--- src/rtl/mem_loader_pkg.sv ---
// mem_loader_pkg: loader state encoding and the byte-strobe to bit-mask helper
package mem_loader_pkg;
  typedef enum logic [2:0] {IDLE, FILL, WRITE, VERIFY_REQ, VERIFY_WAIT, FINISH} state_t;
  function automatic logic [31:0] strb_mask(input logic [3:0] s);
    return {{8{s[3]}}, {8{s[2]}}, {8{s[1]}}, {8{s[0]}}};
  endfunction
endpackage

--- src/rtl/mem_loader_if.sv ---
// mem_loader_if: byte-stream input and dmem write/read port bundle of the loader
interface mem_loader_if;
  logic in_valid;
  logic in_ready;
  logic [7:0] in_data;
  logic in_last;
  logic dmem_wready;
  logic dmem_wvalid;
  logic [31:0] dmem_waddr;
  logic [31:0] dmem_wdata;
  logic [3:0] dmem_wstrb;
  logic dmem_rready;
  logic dmem_rvalid;
  logic [31:0] dmem_raddr;
  logic dmem_rresp;
  logic [31:0] dmem_rdata;
  modport master (
    input in_valid, in_data, in_last, dmem_wvalid, dmem_rvalid, dmem_rresp, dmem_rdata,
    output in_ready, dmem_wready, dmem_waddr, dmem_wdata, dmem_wstrb, dmem_rready, dmem_raddr
  );
  modport slave (
    output in_valid, in_data, in_last, dmem_wvalid, dmem_rvalid, dmem_rresp, dmem_rdata,
    input in_ready, dmem_wready, dmem_waddr, dmem_wdata, dmem_wstrb, dmem_rready, dmem_raddr
  );
endinterface

--- src/rtl/mem_loader_byte_packer.sv ---
// byte_packer: little-endian byte-to-word packing with per-lane strobes and last flag
module byte_packer (
  input logic clk,
  input logic resetb,
  input logic clear,
  input logic take,
  input logic [7:0] data,
  input logic last_in,
  input logic consume,
  output logic [31:0] word,
  output logic [3:0] strb,
  output logic last,
  output logic fill_done
);
  logic [1:0] idx;
  assign fill_done = take && (idx == 2'd3 || last_in);
  // lane accumulation; a consumed or cleared word restarts at lane 0
  always_ff @(posedge clk or negedge resetb)
    if (!resetb) begin
      idx <= '0;
      word <= '0;
      strb <= '0;
      last <= 1'b0;
    end else if (clear || consume) begin
      idx <= '0;
      word <= '0;
      strb <= '0;
      last <= 1'b0;
    end else if (take) begin
      word[{idx, 3'b000} +: 8] <= data;
      strb[idx] <= 1'b1;
      idx <= idx + 2'd1;
      last <= last_in;
    end
endmodule

--- src/rtl/mem_loader.sv ---
// mem_loader: byte stream to dmem word loader; readback checksum verify when LOADER_VERIFY_EN is defined
module mem_loader
  import mem_loader_pkg::*;
#(
  parameter logic [31:0] BASE_ADDR = 32'h0002_0000,
  parameter int unsigned SIZE = 128 * 1024
) (
  input logic clk,
  input logic resetb,
  input logic start,
  mem_loader_if.master bus,
  output logic busy,
  output logic done,
  output logic error,
  output logic [15:0] word_count
);
  localparam logic [31:0] END_ADDR = BASE_ADDR + 32'(SIZE);
  state_t state, next;
  logic [31:0] ptr, ptr_nx, word;
  logic [3:0] strb;
  logic take, fill_done, wgrant, over, last, bad;
  assign take = bus.in_valid && bus.in_ready;
  assign wgrant = bus.dmem_wready && bus.dmem_wvalid;
  assign ptr_nx = ptr + 32'd4;
  assign over = wgrant && !last && ptr_nx == END_ADDR;
  byte_packer u_pack (
    .clk(clk),
    .resetb(resetb),
    .clear(state == IDLE),
    .take(take),
    .data(bus.in_data),
    .last_in(bus.in_last),
    .consume(wgrant),
    .word(word),
    .strb(strb),
    .last(last),
    .fill_done(fill_done)
  );
  assign bus.in_ready = state == FILL;
  assign bus.dmem_wready = state == WRITE;
  assign bus.dmem_waddr = ptr;
  assign bus.dmem_wdata = word;
  assign bus.dmem_wstrb = strb;
  assign busy = state != IDLE && state != FINISH;
  assign done = state == FINISH;
`ifdef LOADER_VERIFY_EN
  logic [31:0] csum, rsum, rsum_nx, rptr;
  logic [15:0] rcnt;
  logic [3:0] last_strb;
  logic rgrant, rdone;
  localparam state_t AFTER_LAST = VERIFY_REQ;
  assign rgrant = bus.dmem_rready && bus.dmem_rvalid;
  assign rdone = state == VERIFY_WAIT && bus.dmem_rresp && rcnt + 16'd1 == word_count;
  assign rsum_nx = rsum + (bus.dmem_rdata & (rdone ? strb_mask(last_strb) : '1));
  assign bad = rdone && rsum_nx != csum;
  assign bus.dmem_rready = state == VERIFY_REQ;
  assign bus.dmem_raddr = rptr;
  // write checksum, saved final strobe and readback pointer/count/sum
  always_ff @(posedge clk or negedge resetb)
    if (!resetb) begin
      csum <= '0;
      rsum <= '0;
      rptr <= '0;
      rcnt <= '0;
      last_strb <= '0;
    end else if (state == IDLE && start) begin
      csum <= '0;
      rsum <= '0;
      rptr <= BASE_ADDR;
      rcnt <= '0;
    end else begin
      if (wgrant) csum <= csum + (word & strb_mask(strb));
      if (wgrant && last) last_strb <= strb;
      if (state == VERIFY_WAIT && bus.dmem_rresp) begin
        rsum <= rsum_nx;
        rptr <= rptr + 32'd4;
        rcnt <= rcnt + 16'd1;
      end
    end
`else
  localparam state_t AFTER_LAST = FINISH;
  assign bad = 1'b0;
  assign bus.dmem_rready = 1'b0;
  assign bus.dmem_raddr = '0;
`endif
  // state register, write pointer, word counter and sticky error
  always_ff @(posedge clk or negedge resetb)
    if (!resetb) begin
      state <= IDLE;
      ptr <= '0;
      word_count <= '0;
      error <= 1'b0;
    end else begin
      state <= next;
      if (state == IDLE && start) begin
        ptr <= BASE_ADDR;
        word_count <= '0;
        error <= 1'b0;
      end
      if (wgrant) begin
        ptr <= ptr_nx;
        word_count <= word_count + 16'd1;
      end
      if (over || bad) error <= 1'b1;
    end
  // next state: a granted write ends the image, overflows, or returns to filling
  always_comb begin
    next = state;
    case (state)
      IDLE: next = start ? FILL : IDLE;
      FILL: next = fill_done ? WRITE : FILL;
      WRITE: next = !wgrant ? WRITE : last ? AFTER_LAST : over ? FINISH : FILL;
`ifdef LOADER_VERIFY_EN
      VERIFY_REQ: next = rgrant ? VERIFY_WAIT : VERIFY_REQ;
      VERIFY_WAIT: next = rdone ? FINISH : bus.dmem_rresp ? VERIFY_REQ : VERIFY_WAIT;
`endif
      FINISH: next = IDLE;
      default: next = IDLE;
    endcase
  end
endmodule
--- src/flat_wrapper.sv ---
// flat-port wrapper written by rule: the top's interface ports become plain ports
module mem_loader_flat import mem_loader_pkg::*;
#(
  parameter logic [31:0] BASE_ADDR = 32'h0002_0000,
  parameter int unsigned SIZE = 128 * 1024
)
  (clk, resetb, start, busy, done, error, word_count, bus_in_valid, bus_in_data, bus_in_last, bus_dmem_wvalid, bus_dmem_rvalid, bus_dmem_rresp, bus_dmem_rdata, bus_in_ready, bus_dmem_wready, bus_dmem_waddr, bus_dmem_wdata, bus_dmem_wstrb, bus_dmem_rready, bus_dmem_raddr);
  mem_loader_if bus_i ();
  input logic clk;
  input logic resetb;
  input logic start;
  output logic busy;
  output logic done;
  output logic error;
  output logic [15:0] word_count;
  input wire logic [$bits(bus_i.in_valid)-1:0] bus_in_valid;
  input wire logic [$bits(bus_i.in_data)-1:0] bus_in_data;
  input wire logic [$bits(bus_i.in_last)-1:0] bus_in_last;
  input wire logic [$bits(bus_i.dmem_wvalid)-1:0] bus_dmem_wvalid;
  input wire logic [$bits(bus_i.dmem_rvalid)-1:0] bus_dmem_rvalid;
  input wire logic [$bits(bus_i.dmem_rresp)-1:0] bus_dmem_rresp;
  input wire logic [$bits(bus_i.dmem_rdata)-1:0] bus_dmem_rdata;
  output wire logic [$bits(bus_i.in_ready)-1:0] bus_in_ready;
  output wire logic [$bits(bus_i.dmem_wready)-1:0] bus_dmem_wready;
  output wire logic [$bits(bus_i.dmem_waddr)-1:0] bus_dmem_waddr;
  output wire logic [$bits(bus_i.dmem_wdata)-1:0] bus_dmem_wdata;
  output wire logic [$bits(bus_i.dmem_wstrb)-1:0] bus_dmem_wstrb;
  output wire logic [$bits(bus_i.dmem_rready)-1:0] bus_dmem_rready;
  output wire logic [$bits(bus_i.dmem_raddr)-1:0] bus_dmem_raddr;
  assign bus_i.in_valid = bus_in_valid;
  assign bus_i.in_data = bus_in_data;
  assign bus_i.in_last = bus_in_last;
  assign bus_i.dmem_wvalid = bus_dmem_wvalid;
  assign bus_i.dmem_rvalid = bus_dmem_rvalid;
  assign bus_i.dmem_rresp = bus_dmem_rresp;
  assign bus_i.dmem_rdata = bus_dmem_rdata;
  assign bus_in_ready = bus_i.in_ready;
  assign bus_dmem_wready = bus_i.dmem_wready;
  assign bus_dmem_waddr = bus_i.dmem_waddr;
  assign bus_dmem_wdata = bus_i.dmem_wdata;
  assign bus_dmem_wstrb = bus_i.dmem_wstrb;
  assign bus_dmem_rready = bus_i.dmem_rready;
  assign bus_dmem_raddr = bus_i.dmem_raddr;
  mem_loader #(.BASE_ADDR(BASE_ADDR), .SIZE(SIZE)) u_core (.clk(clk), .resetb(resetb), .start(start), .bus(bus_i), .busy(busy), .done(done), .error(error), .word_count(word_count));
endmodule
--- config.mk ---
export PLATFORM = asap7
export DESIGN_NAME = mem_loader_flat
export DESIGN_NICKNAME = d
export VERILOG_FILES = /design/src/rtl/mem_loader_pkg.sv /design/src/rtl/mem_loader_if.sv /design/src/rtl/mem_loader_byte_packer.sv /design/src/rtl/mem_loader.sv /design/src/flat_wrapper.sv
export SDC_FILE = /design/constraint.sdc
export NUM_CORES = 1
export LEC_CHECK = 0
export ABC_AREA = 0
export BUFFER_PORTS_ARGS = -buffer_cell BUFx2_ASAP7_75t_R
export CORE_MARGIN = 2
export CORE_UTILIZATION = 54
export CORNER = TC
export DETAILED_ROUTE_END_ITERATION = 8
export GPL_ROUTABILITY_DRIVEN = 1
export PLACE_DENSITY = 0.85
export SLEW_MARGIN = 20
export SYNTH_ARGS = -nofsm -noshare
export SYNTH_HDL_FRONTEND = slang
export SYNTH_HIERARCHICAL = 1
export SYNTH_MINIMUM_KEEP_SIZE = 0
export SYNTH_SLANG_ARGS = --single-unit
--- constraint.sdc ---
# times in ps, capacitances in fF
create_clock -name clk -period 410 [get_ports clk]
set_clock_uncertainty 10 [all_clocks]
set_input_delay 20.5 -clock clk [delete_from_list [all_inputs] [get_ports clk]]
set_output_delay 20.5 -clock clk [all_outputs]
set_load 0.5 [all_outputs]
Yosys cells after proc, flatten, opt, wreduce, memory -nomap -nowiden:

Cells that the tools add are included.

* add/sub/neg operators: 4
* multiply operators: 0
* div/mod/pow operators: 0
* $lt $le $gt $ge: 2
* equal/unequal tests: 6
* shift-type cells: 2
* multiplexer cells: 23
* bitwise logic cells: 1
* reduce and logical (&&, ||, !) cells: 16

Operators by type and width (number)
* 32-bit two-way mux: 4
* 32-bit by 3-bit adder with 32-bit output, second input constant: 1
* 32-bit bitwise mux: 1
* 32-bit by 19-bit == test with 1-bit output, second input constant: 1
* 16-bit two-way mux: 2
* 8-bit by 7-bit variable shift with 32-bit output, first input constant: 1
* 8-bit by 7-bit variable part select with 32-bit output: 1
* 16-bit by 1-bit adder with 16-bit output, second input constant: 1
* 3-bit two-way mux: 3
* 3-bit one-hot mux with 3 select lines: 1
* 1-bit logical AND: 8
* 4-bit two-way mux: 2
* 5-bit negator with 7-bit output: 1
* 1-bit two-way mux: 6
* 2-bit two-way mux: 3
* 2-bit nonzero test: 3
* 4-bit OR: 1
* 3-bit by 1-bit == test with 1-bit output, second input constant: 1
* 3-bit by 2-bit == test with 1-bit output, second input constant: 1
* 3-bit == test, second input constant: 1
* 3-bit zero test: 1
* 2-bit by 3-bit less-than comparator with 1-bit output, second input constant: 1
* 3-bit != test, second input constant: 1
* 3-bit nonzero test: 1
* 6 further kinds: 7

* flip-flop bits (word level): 91
* bits in latches: 0
* RAM bits: 0
* memory bits (read-only): 0
* bits of input ports: 48
* output and inout bits: 122
* logic and storage cells: 62
* memories kept: 0

Logic depth before layout (Yosys ltp):

Gate-level depths: netlist of run 1.

* depth in word-level cells: 8
* gate-level depth with buffers: 10
* depth with buffers taken out: 8

Cells and area by module:

The synthesis of run 1 kept the hierarchy.

By module, submodules not included
* mem_loader: instances 1, cells an instance 371, area each 46.846 µm², sequential area each 18.954 µm²
* byte_packer: instances 1, cells an instance 203, area each 29.058 µm², sequential area each 14.784 µm²

Least setup slack after synthesis of run 1:

OpenSTA, ideal clock, no wires.

* path kind: reg-to-reg
* start point: reg u_core.ptr[16], in the netlist u_core/bus.dmem_waddr[16]
* end point: reg u_core.state[2]
* library setup time: 18.9 ps
* data arrival time: 352.2 ps
* data required time: 381.1 ps
* setup slack: 28.9 ps
* cell stages (with the launch flop): 9
* buffers on the path: 1
* clock period less this slack: 381.1 ps
* cell sequence: DFFASRHQNx1 > OR5x1 > OR3x1 > BUFx2 > OR3x1 > OR4x1 > AOI211x1 > AND5x1 > OA21x2

* cells in the longest elaborated chain, start to end: 7

RTL lines
* start: declaration: RTL line mem_loader.sv:19 `logic [31:0] ptr, ptr_nx, word;`
* start signal: assignment: RTL line mem_loader.sv:101 `ptr <= ptr_nx;`
* 32-bit by 3-bit adder with 32-bit output: RTL line mem_loader.sv:24 `assign ptr_nx = ptr + 32'd4;`
* 32-bit by 19-bit == test with 1-bit output: RTL line mem_loader.sv:25 `assign over = wgrant && !last && ptr_nx == END_ADDR;`
* 1-bit logical AND: RTL line mem_loader.sv:25
* 3-bit two-way mux (3 in a row): RTL line mem_loader.sv:112 `WRITE: next = !wgrant ? WRITE : last ? AFTER_LAST : over ? FINISH : FILL;`
* 3-bit one-hot mux with 3 select lines: RTL line mem_loader.sv:109 `case (state)`
* net u_core.next[2]: RTL line mem_loader.sv:18 `state_t state, next;`
* end signal: assignment: RTL line mem_loader.sv:94 `state <= next;`
* end: declaration: RTL line mem_loader.sv:18

The timed path passes the listed nets, and every way through them passes these cells.
A chain may end at the register's enable or synchronous reset.

Final worst setup path of run 1:

* start point: reg u_core.ptr[4], in the netlist u_core/bus.dmem_waddr[4]
* end point: reg u_core.state[2]

Same word-level chain as after synthesis.

==> run metrics, run 1 <==
die area 251 um2; Leak Pwr 73.2 nW; PD cells 8270 nW/um2; GR Overflow Total 0; M2 Routed Length 605 um; Starting Density 0.555; CTS tree built; simple-gate area share of the yosys netlist 0.201; first-pass GRT wire length 2860 um; Max VDD drop 3190 uV; sequential area share after synthesis 0.444; Synth cell types 38; area occupied by registers 33.7 um2; Setup CP Type flip-flop to flip-flop; Die H 15.9 um; Avg Cell Area, Syn 0.132 um2; Routed Antenna Nets 0; I/O pins 170; M3 wire length 904 um; Total Routing Usage GR 0.0882; Total Nets Final 833; Post-Place Cells 840; Multi-input gate area 32.5 um2; CP Capture Type flip-flop; final hold viol count 0; Max-Cap Viols 0; Pre-antenna DRT Iters 4; leading area contributor after synthesis DFFASRHQNx1; worst skew pair latency 66 ps; fmax 2520 MHz; WP data arrival 438 ps; worst path required time 451 ps; Initial DRC Count 264; Slew headroom 0.454; max layer used M5; main area contributors after synthesis DFFASRHQNx1 (44%), AO21x1 (5.6%), INVx1 (5.5%); Syn-to-layout area delta 20.3%; setup violators final 0; Detail Placement HPWL 1370 um; Final Util 0.668; ANT cells 0; Avg WL per Cell 2.11 um; largest net degree at the start of global routing 39; RSZ-0062 raised after global routing false; clock root buffer BUFx4; Routability Congestion 0.577; Slew @ Worst Pin 175 ps; synthesized instance count 574; Remaining DRCs 0; mean number of vias per cell 6.91; fin. max-slew vios 0; Non-Filler Instances 875; clk sink count 89; layout cell share with drive strength beyond 1 0.346; final WL 1850 um; post-synthesis sequential element count 89; Die Width 15.9 um; XOR/XNOR share of the synthesized area 0.0127; Compound-Gate Fraction of Synth Area 0.215; Final Cycle Share 0.968; CP Launch Type flip-flop; clock tree buffer depth 2; routed wl M4 246 um; via count 6050; row cnt 43; HP Class primary input to flip-flop; core area 137 um2; Yosys top cell area share 0.444; mapped cell area 75.9 um2; Max FO, Critical Path 10; status finished, final reports clean; Ys Warns 34; CTS H-tree depth 3; Num CTS Buffers 9; FILL cells 717; Final min period 397 ps; Port-buffer cells 100; via count of the first global-routing pass 5562; clock slew at reported path FFs 26 ps; CTS-repair resized insts 0; setup_tns 0 ps; largest family of logic cells by synthesized area compound AO/OA/AOI/OAI gates; adder-cell share of the synthesized area 0
[cell usage in the layout (no fill, tap or decap), drive strengths merged, types with 15 or more instances in the layout]
| master | instances |
|---|---|
| AND3 | 18 |
| AND2 | 29 |
| OR4 | 15 |
| AND5 | 18 |
| OA211 | 20 |
| BUF | 160 |
| OAI21 | 16 |
| INV | 99 |
| AO21 | 74 |
| OR3 | 23 |
| TIEHI | 89 |
| DFFASRHQN | 89 |
| NAND2 | 22 |
| TIELO | 35 |
[per-stage QoR]
stage               total power (W)  cell area (um2)  hold slack (ps)  worst slack [ps]
floorplan                  0.000531             81.2            -10.7              28.9
global placement           0.000590             88.1             48.5              23.2
detailed placement         0.000596             88.1             49.0              18.6
CTS                        0.000754             91.2             1.64              15.4
global route               0.000786             91.3             1.35              3.94
finish                     0.000755             91.3             4.66              13.3
[critical path, cell delays in order, from the launching register on]
cell         delay, ps
DFFASRHQNx1         73
OR4x1               47
BUFx3               31
OR4x1               55
NOR3x1              27
XNOR2x2             34
AND5x1              42
AND5x1              40
OA21x2              24
[layout make-up]
type,count,share of cell area
sequential,89,0.369
multi-input combinational,317,0.356
timing repair buffer,146,0.122
tie,124,0.0594
inverter,98,0.0474
tap,86,0.0275
clock buffer,14,0.0180
clock inverter,1,0.000958
[sequential cells by signal, summed over array words and instances, names as in the netlist]
| signal | count |
|---|---|
| u_core/bus.dmem_waddr | 30 |
| u_core/error | 1 |
| u_core/state | 3 |
| u_core/u_pack/idx | 2 |
| u_core/u_pack/last | 1 |
| u_core/u_pack/strb | 4 |
| u_core/u_pack/word | 32 |
| u_core/word_count | 16 |
[repair_timing]
action,CTS,global route
hold buffers,19,1
setup buffers,0,0
endpoints found under the hold margin,107,1
[synth_stat cells (all sizes together)]
cell type,count
INV,98
DFFASRHQN,89
AO21,74
BUF,67
AND2,29
OR3,23
NAND2,22
OA211,20
AND3,18
AND5,18
OAI21,16
OR4,15
OA21,14
NOR2,13
OR2,11
AO32,10
XNOR2,6
AO22,5
OR5,5
OAI22,4
AOI21,3
AND4,2
AO31,2
AOI22,2
NOR3,2
TIEHI,2
AO221,1
AOI211,1
NAND3,1
TIELO,1
[path summary, 6_finish.rpt]
kind                                             to  cells after the start                startpoint  slack (ps)
hold / removal                u_core/u_pack/word[6]                      4            bus_in_data[6]           5
hold reg to reg               u_core/u_pack/strb[3]                      1     u_core/u_pack/strb[3]          48
setup reg to reg                    u_core/state[2]                      8  u_core/bus.dmem_waddr[4]          13
min in group asynchronous  u_core/bus.dmem_waddr[4]                      5                    resetb          15
setup / recovery                    u_core/state[2]                      8  u_core/bus.dmem_waddr[4]          13
max in group asynchronous      u_core/word_count[8]                      6                    resetb         254
[metal layers]
layer,global-route usage,vias to the layer above
M1,-,2209
M2,0.185,3209
M3,0.184,537
M4,0.0325,95
M5,0.0282,0
M6,0,0
M7,0,-
[kinds of logic after synthesis]
family | after synthesis
AND/OR/NAND/NOR | 159
AO/OA/AOI/OAI | 152
buffers and inverters | 165
other | 3
XOR/XNOR | 6
flip-flops | 89
[report_power, final]
part           internal, W  total [W]  switching [W]
clock            0.0000740   0.000158      0.0000843
combinational     0.000148   0.000333       0.000185
sequential        0.000227   0.000264      0.0000371
(Power assumes the default switching activity.)
==> inputs of run 2 (changes only) <==
--- a/config.mk
+++ b/config.mk
@@ -13,6 +13,7 @@
 export DETAILED_ROUTE_END_ITERATION = 8
 export GPL_ROUTABILITY_DRIVEN = 1
 export PLACE_DENSITY = 0.85
+export SETUP_SLACK_MARGIN = 50.0
 export SLEW_MARGIN = 20
 export SYNTH_ARGS = -nofsm -noshare
 export SYNTH_HDL_FRONTEND = slang
==> run metrics, run 2 (synthesis gave the netlist of run 1 again) <==
Pint 0.000453 W (+1.2%); Max VDD drop 3570 uV (+12%); post-placement cell area 88.1 um2 (about the same); HP Class primary input to async pin; combinational group share of total power 0.447 (+0.006); layout cell share with drive strength beyond 1 0.371 (+0.0255); Routability Congestion 0.559 (-3.2%); Max FO, Critical Path 3 (-7); clock slew at reported path FFs 28 ps (+2 ps); Initial DRC Count 182 (-31%); Total Nets Final 856 (+2.8%); Routed Antenna Nets 0 (unchanged); sequential share of power 0.334 (-0.015); post-route cell area 94.3 um2 (+3.3%); Final Util 0.690 (+0.0220); Starting Density 0.555 (unchanged); Max-Cap Viols 0 (unchanged); Remaining DRCs 0 (unchanged); Slew @ Worst Pin 228 ps (+53.2 ps); mean number of vias per cell 6.84 (-1.1%); number of flip-flops in the largest register 32 (unchanged); Avg WL per Cell 2.04 um (-3.5%); CP max-delay cell DFFASRHQNx1; FF-to-FF setup slack 38 ps (+24 ps); via count of the first global-routing pass 5495 (-1.2%); Pre-antenna DRT Iters 5 (+1); CTS tree built; final WL 1840 um (-0.81%); largest net degree at the start of global routing 75 (+92%); CP Launch Type flip-flop; failing checks negative hold slack; final hold viol count 4 (+4); GR Overflow Total 0 (unchanged); fmax 2690 MHz (+6.5%); Port-buffer cells 100 (unchanged); Die Width 15.9 um (unchanged); clock root buffer BUFx4; die area 251 um2 (unchanged); Setup CP Type flip-flop to flip-flop; Slew headroom 0.288 (-0.166); Num CTS Buffers 9 (unchanged); via count 6149 (+1.6%); sw power 0.000315 W (+2.6%); Leak Pwr 80.2 nW (+9.6%); Syn-to-layout area delta 24.3%; I/O pins 170 (unchanged); CP Capture Type flip-flop; status finished, violations left; Biggest register u_core/u_pack/word; PD cells 8150 nW/um2 (-1.5%); worst skew pair latency 66 ps (about the same); Die H 15.9 um (unchanged); setup violators final 0 (unchanged); worst path required time 450 ps (about the same); setup_tns 0 ps (unchanged); Final min period 372 ps (-24.4 ps); Fin Hold WS -3.51 ps (-8.17 ps); Total Routing Usage GR 0.0868 (-0.00145); RSZ-0062 raised after global routing true; row cnt 43 (unchanged); clock tree buffer depth 2 (unchanged); Final Cycle Share 0.908 (-0.0595); core area 137 um2 (unchanged); first-pass GRT wire length 2830 um (-0.94%); Detail Placement HPWL 1340 um (-2.3%); switching part of the total power 0.410 (+0.00348); crit-path cells OR4x1 > BUFx3 > OR4x1 > NOR3x1 > XNOR2x2 > AND5x1 > AND5x1 > OA21x2; commonest non-fill, non-tap cell in the layout BUFx2; WP data arrival 412 ps (-26 ps); CTS H-tree depth 3 (unchanged); post-layout total power 0.000768 W (+1.8%); clk sink count 89 (unchanged); fin. max-slew vios 0 (unchanged); commonest non-fill, non-tap cells in the layout BUFx2 (117), INVx1 (96), DFFASRHQNx1 (89), TIEHIx1 (89), AO21x1 (49); ANT cells 0 (unchanged); Clk pwr share 0.220 (+0.010); Worst path max stage delay 65 ps (-8 ps)
run 2: metal layers:
layer,track usage,wire [um]
M7,0,0
M6,0,0
M5,0.0254,72
M4,0.0351,254
M3,0.178,896
M2,0.185,612
run 2: worst paths after layout:
check                                    endpoint  depth (start not counted)                      from
hold / removal              u_core/u_pack/strb[2]                          2                    resetb
setup reg to reg                  u_core/state[2]                          8  u_core/bus.dmem_waddr[4]
max in group asynchronous    u_core/word_count[5]                          3                    resetb
setup / recovery                  u_core/state[2]                          8  u_core/bus.dmem_waddr[4]
min in group clk           u_core/u_pack/word[15]                          4            bus_in_data[7]
hold reg to reg             u_core/u_pack/strb[3]                          1     u_core/u_pack/strb[3]
run 2: cell type report:
type / count / area [um2]
tap: 86 / 2.51
timing repair buffer: 169 / 13.5
multi-input combinational: 317 / 32.9
sequential: 89 / 33.7
fill: 670 / 42.4
inverter: 98 / 4.33
clock buffer: 12 / 1.53
clock inverter: 4 / 0.379
tie: 124 / 5.42
run 2: through the flow:
step | worst slack, ps | std cells
floorplan | 33.6 | 695
global placement | 24.1 | 839
detailed placement | 21.4 | 839
CTS | 40.0 | 892
global route | 32.3 | 899
finish | 37.7 | 899
run 2: worst max-delay path: cells and delay by family, from the launching register on:
family	cells	cell delay (ps)
and+or+nand+nor	5	199
DFF	1	65
xor gates and xnor gates	1	30
AOI/OAI and AO/OA	1	26
buffers and inverters	1	26
run 2: timing repair:
item / 4_1_cts / 5_1_grt
setup endpoints to repair: 4 / 23
hold buffers: 17 / 1
cloned: 0 / 0
setup buffers: 20 / 6
pin swaps: 17 / 6
endpoints found under the hold margin: 117 / 1
resized for setup: 6 / 3
run 2: power groups by stage:
stage | Combinational [W] | Sequential (W) | Clock [W]
detailed placement | 0.000330 | 0.000264 | 0
floorplan | 0.000267 | 0.000264 | 0
global route | 0.000363 | 0.000259 | 0.000178
finish | 0.000343 | 0.000256 | 0.000169
CTS | 0.000338 | 0.000256 | 0.000170
global placement | 0.000326 | 0.000263 | 0
==> inputs of run 3 (changes only) <==
--- a/config.mk
+++ b/config.mk
@@ -7,12 +7,15 @@
 export LEC_CHECK = 0
 export ABC_AREA = 0
 export BUFFER_PORTS_ARGS = -buffer_cell BUFx2_ASAP7_75t_R
+export CAP_MARGIN = 25
+export CELL_PAD_IN_SITES_DETAIL_PLACEMENT = 1
+export CELL_PAD_IN_SITES_GLOBAL_PLACEMENT = 1
 export CORE_MARGIN = 2
-export CORE_UTILIZATION = 54
+export CORE_UTILIZATION = 41
 export CORNER = TC
 export DETAILED_ROUTE_END_ITERATION = 8
 export GPL_ROUTABILITY_DRIVEN = 1
-export PLACE_DENSITY = 0.85
+export PLACE_DENSITY = 0.84
 export SETUP_SLACK_MARGIN = 50.0
 export SLEW_MARGIN = 20
 export SYNTH_ARGS = -nofsm -noshare
==> run metrics, run 3 (synthesis gave the netlist of run 1 again) <==
Total Routing Usage GR 0.0803 (-0.00649); fin. max-slew vios 0 (unchanged); Final min period 371 ps (-1.04 ps); worst skew pair latency 66 ps (about the same); Syn-to-layout area delta 26.0%; Die Width 17.6 um (+11%); clock slew at reported path FFs 28 ps (about the same); Final Cycle Share 0.906 (-0.00253); largest net degree at the start of global routing 47 (-37%); Multi-input gate area 33.0 um2 (+0.13%); CTS tree built; Detail Placement HPWL 1490 um (+11%); combinational group share of total power 0.453 (+0.006); clock root buffer BUFx4; Initial DRC Count 143 (-21%); Remaining DRCs 0 (unchanged); Pint 0.000450 W (-0.65%); Max-Cap Viols 0 (unchanged); post-placement cell area 88.7 um2 (+0.70%); Die H 17.6 um (+11%); setup_tns 0 ps (unchanged); clk sink count 89 (unchanged); post-layout total power 0.000771 W (+0.29%); first-pass GRT wire length 3220 um (+14%); via count of the first global-routing pass 5999 (+9.2%); Starting Density 0.423 (-0.132); switching part of the total power 0.415 (+0.00551); CTS H-tree depth 3 (unchanged); GR Overflow Total 0 (unchanged); Hold Path Depth 4; final hold viol count 0 (-4); commonest non-fill, non-tap cell in the layout BUFx2; Max FO, Critical Path 4 (+1); via count 6241 (+1.5%); clock tree buffer depth 2 (unchanged); PD cells 8060 nW/um2 (-1.1%); CP Launch Type flip-flop; Pre-antenna DRT Iters 4 (-1); Max VDD drop 2740 uV (-23%); status finished, final reports clean; layout cell share with drive strength beyond 1 0.380 (+0.00839); routed wl M4 211 um (-17%); post-route cell area 95.6 um2 (+1.4%); Biggest register u_core/u_pack/word; Routed Antenna Nets 0 (unchanged); FILL cells 1350 (+100%); Leak Pwr 82.4 nW (+2.7%); Num CTS Buffers 9 (unchanged); M3 wire length 1060 um (+18%); ANT cells 0 (unchanged); fmax 2690 MHz (+0.28%); RSZ-0062 raised after global routing true; Clk pwr share 0.213 (-0.007); sw power 0.000320 W (+1.6%); commonest non-fill, non-tap cells in the layout BUFx2 (117), INVx1 (96), DFFASRHQNx1 (89), TIEHIx1 (89), BUFx3 (54); Routability Congestion 0.591 (+5.7%); WP data arrival 410 ps (-3 ps); core area 179 um2 (+31%); HP Class primary input to flip-flop; Slew headroom 0.354 (+0.0660); worst path required time 448 ps (-2 ps); row cnt 49 (+14%); Port-buffer cells 100 (unchanged); setup violators final 0 (unchanged); CP Capture Type flip-flop; number of flip-flops in the largest register 32 (unchanged); sequential share of power 0.334 (about the same); Slew @ Worst Pin 207 ps (-21.1 ps); M2 Routed Length 767 um (+25%); final WL 2120 um (+15%); Avg WL per Cell 2.30 um (+13%); I/O pins 170 (unchanged); mean number of vias per cell 6.77 (-1.0%); area occupied by registers 33.7 um2 (unchanged); FF-to-FF setup slack 39 ps (about the same); die area 310 um2 (+23%); Worst R2R Path Depth 9 (+1); Total Nets Final 867 (+1.3%); Setup CP Type flip-flop to flip-flop
==> run 3: changes by cell type in the layout (fill, tap and decap cells not counted), sizes merged <==
cell / previous run / this run
INV: 102 / 101
NOR2: 13 / 14
BUF: 181 / 192
==> run 3: per-stage QoR <==
step	worst slack, ps	hold slack [ps]	utilization	instances
2_1_floorplan	33.6	-10.7	-	695
3_3_place_gp	22.3	35.1	0.495	854
3_5_place_dp	17.0	34.5	0.495	854
4_1_cts	41.6	3.07	0.528	914
5_1_grt	34.2	0.969	0.533	922
6_report	38.7	5.45	0.533	922
==> run 3: critical path, cell delays in order (launching register included) <==
cell	delay [ps]
DFFASRHQNx1	64
OR4x1	48
OR3x1	42
BUFx6f	25
BUFx6f	18
NOR2x2	12
AO22x1	22
AND5x1	41
AND5x1	42
OA21x2	25
==> run 3: area by class of cell <==
| cell class | count | share of cell area |
|---|---|---|
| inverter | 98 | 0.0453 |
| multi-input combinational | 318 | 0.345 |
| clock buffer | 13 | 0.0165 |
| tie | 124 | 0.0567 |
| timing repair buffer | 179 | 0.151 |
| sequential | 89 | 0.353 |
| clock inverter | 3 | 0.00259 |
| tap | 98 | 0.0299 |
==> run 3: timing repair <==
| item | 4_1_cts | 5_1_grt |
|---|---|---|
| hold buffers | 17 | 0 |
| gates cloned | 1 | 0 |
| endpoints found under the hold margin | 86 | 0 |
| setup buffers | 26 | 8 |
| resized for setup | 7 | 5 |
| pin swaps | 19 | 9 |
| endpoints found under the setup margin | 30 | 43 |
==> run 3: metal layers <==
layer	vias to the layer above	part of all wire	global-route usage
M1	2278	-	-
M2	3469	0.36	0.172
M3	417	0.50	0.168
M4	77	0.10	0.0274
M5	0	0.037	0.0223
M6	0	0	0
M7	-	0	0
==> run 3: path summary, 6_finish.rpt <==
kind                                           from                        end
max in group asynchronous                    resetb     u_core/u_pack/word[27]
hold reg to reg               u_core/u_pack/strb[1]      u_core/u_pack/strb[1]
setup / recovery           u_core/bus.dmem_waddr[4]            u_core/state[2]
min in group asynchronous                    resetb  u_core/bus.dmem_waddr[20]
setup reg to reg           u_core/bus.dmem_waddr[4]            u_core/state[2]
hold / removal                       bus_in_data[7]     u_core/u_pack/word[15]
==> run 3: power groups by stage <==
| stage | sequential [W] | clock [W] | combinational, W |
|---|---|---|---|
| 5_1_grt | 0.000260 | 0.000174 | 0.000368 |
| 4_1_cts | 0.000258 | 0.000165 | 0.000348 |
| 6_report | 0.000258 | 0.000164 | 0.000349 |
| 3_3_place_gp | 0.000263 | 0 | 0.000331 |
| 3_5_place_dp | 0.000265 | 0 | 0.000336 |
| 2_1_floorplan | 0.000264 | 0 | 0.000267 |
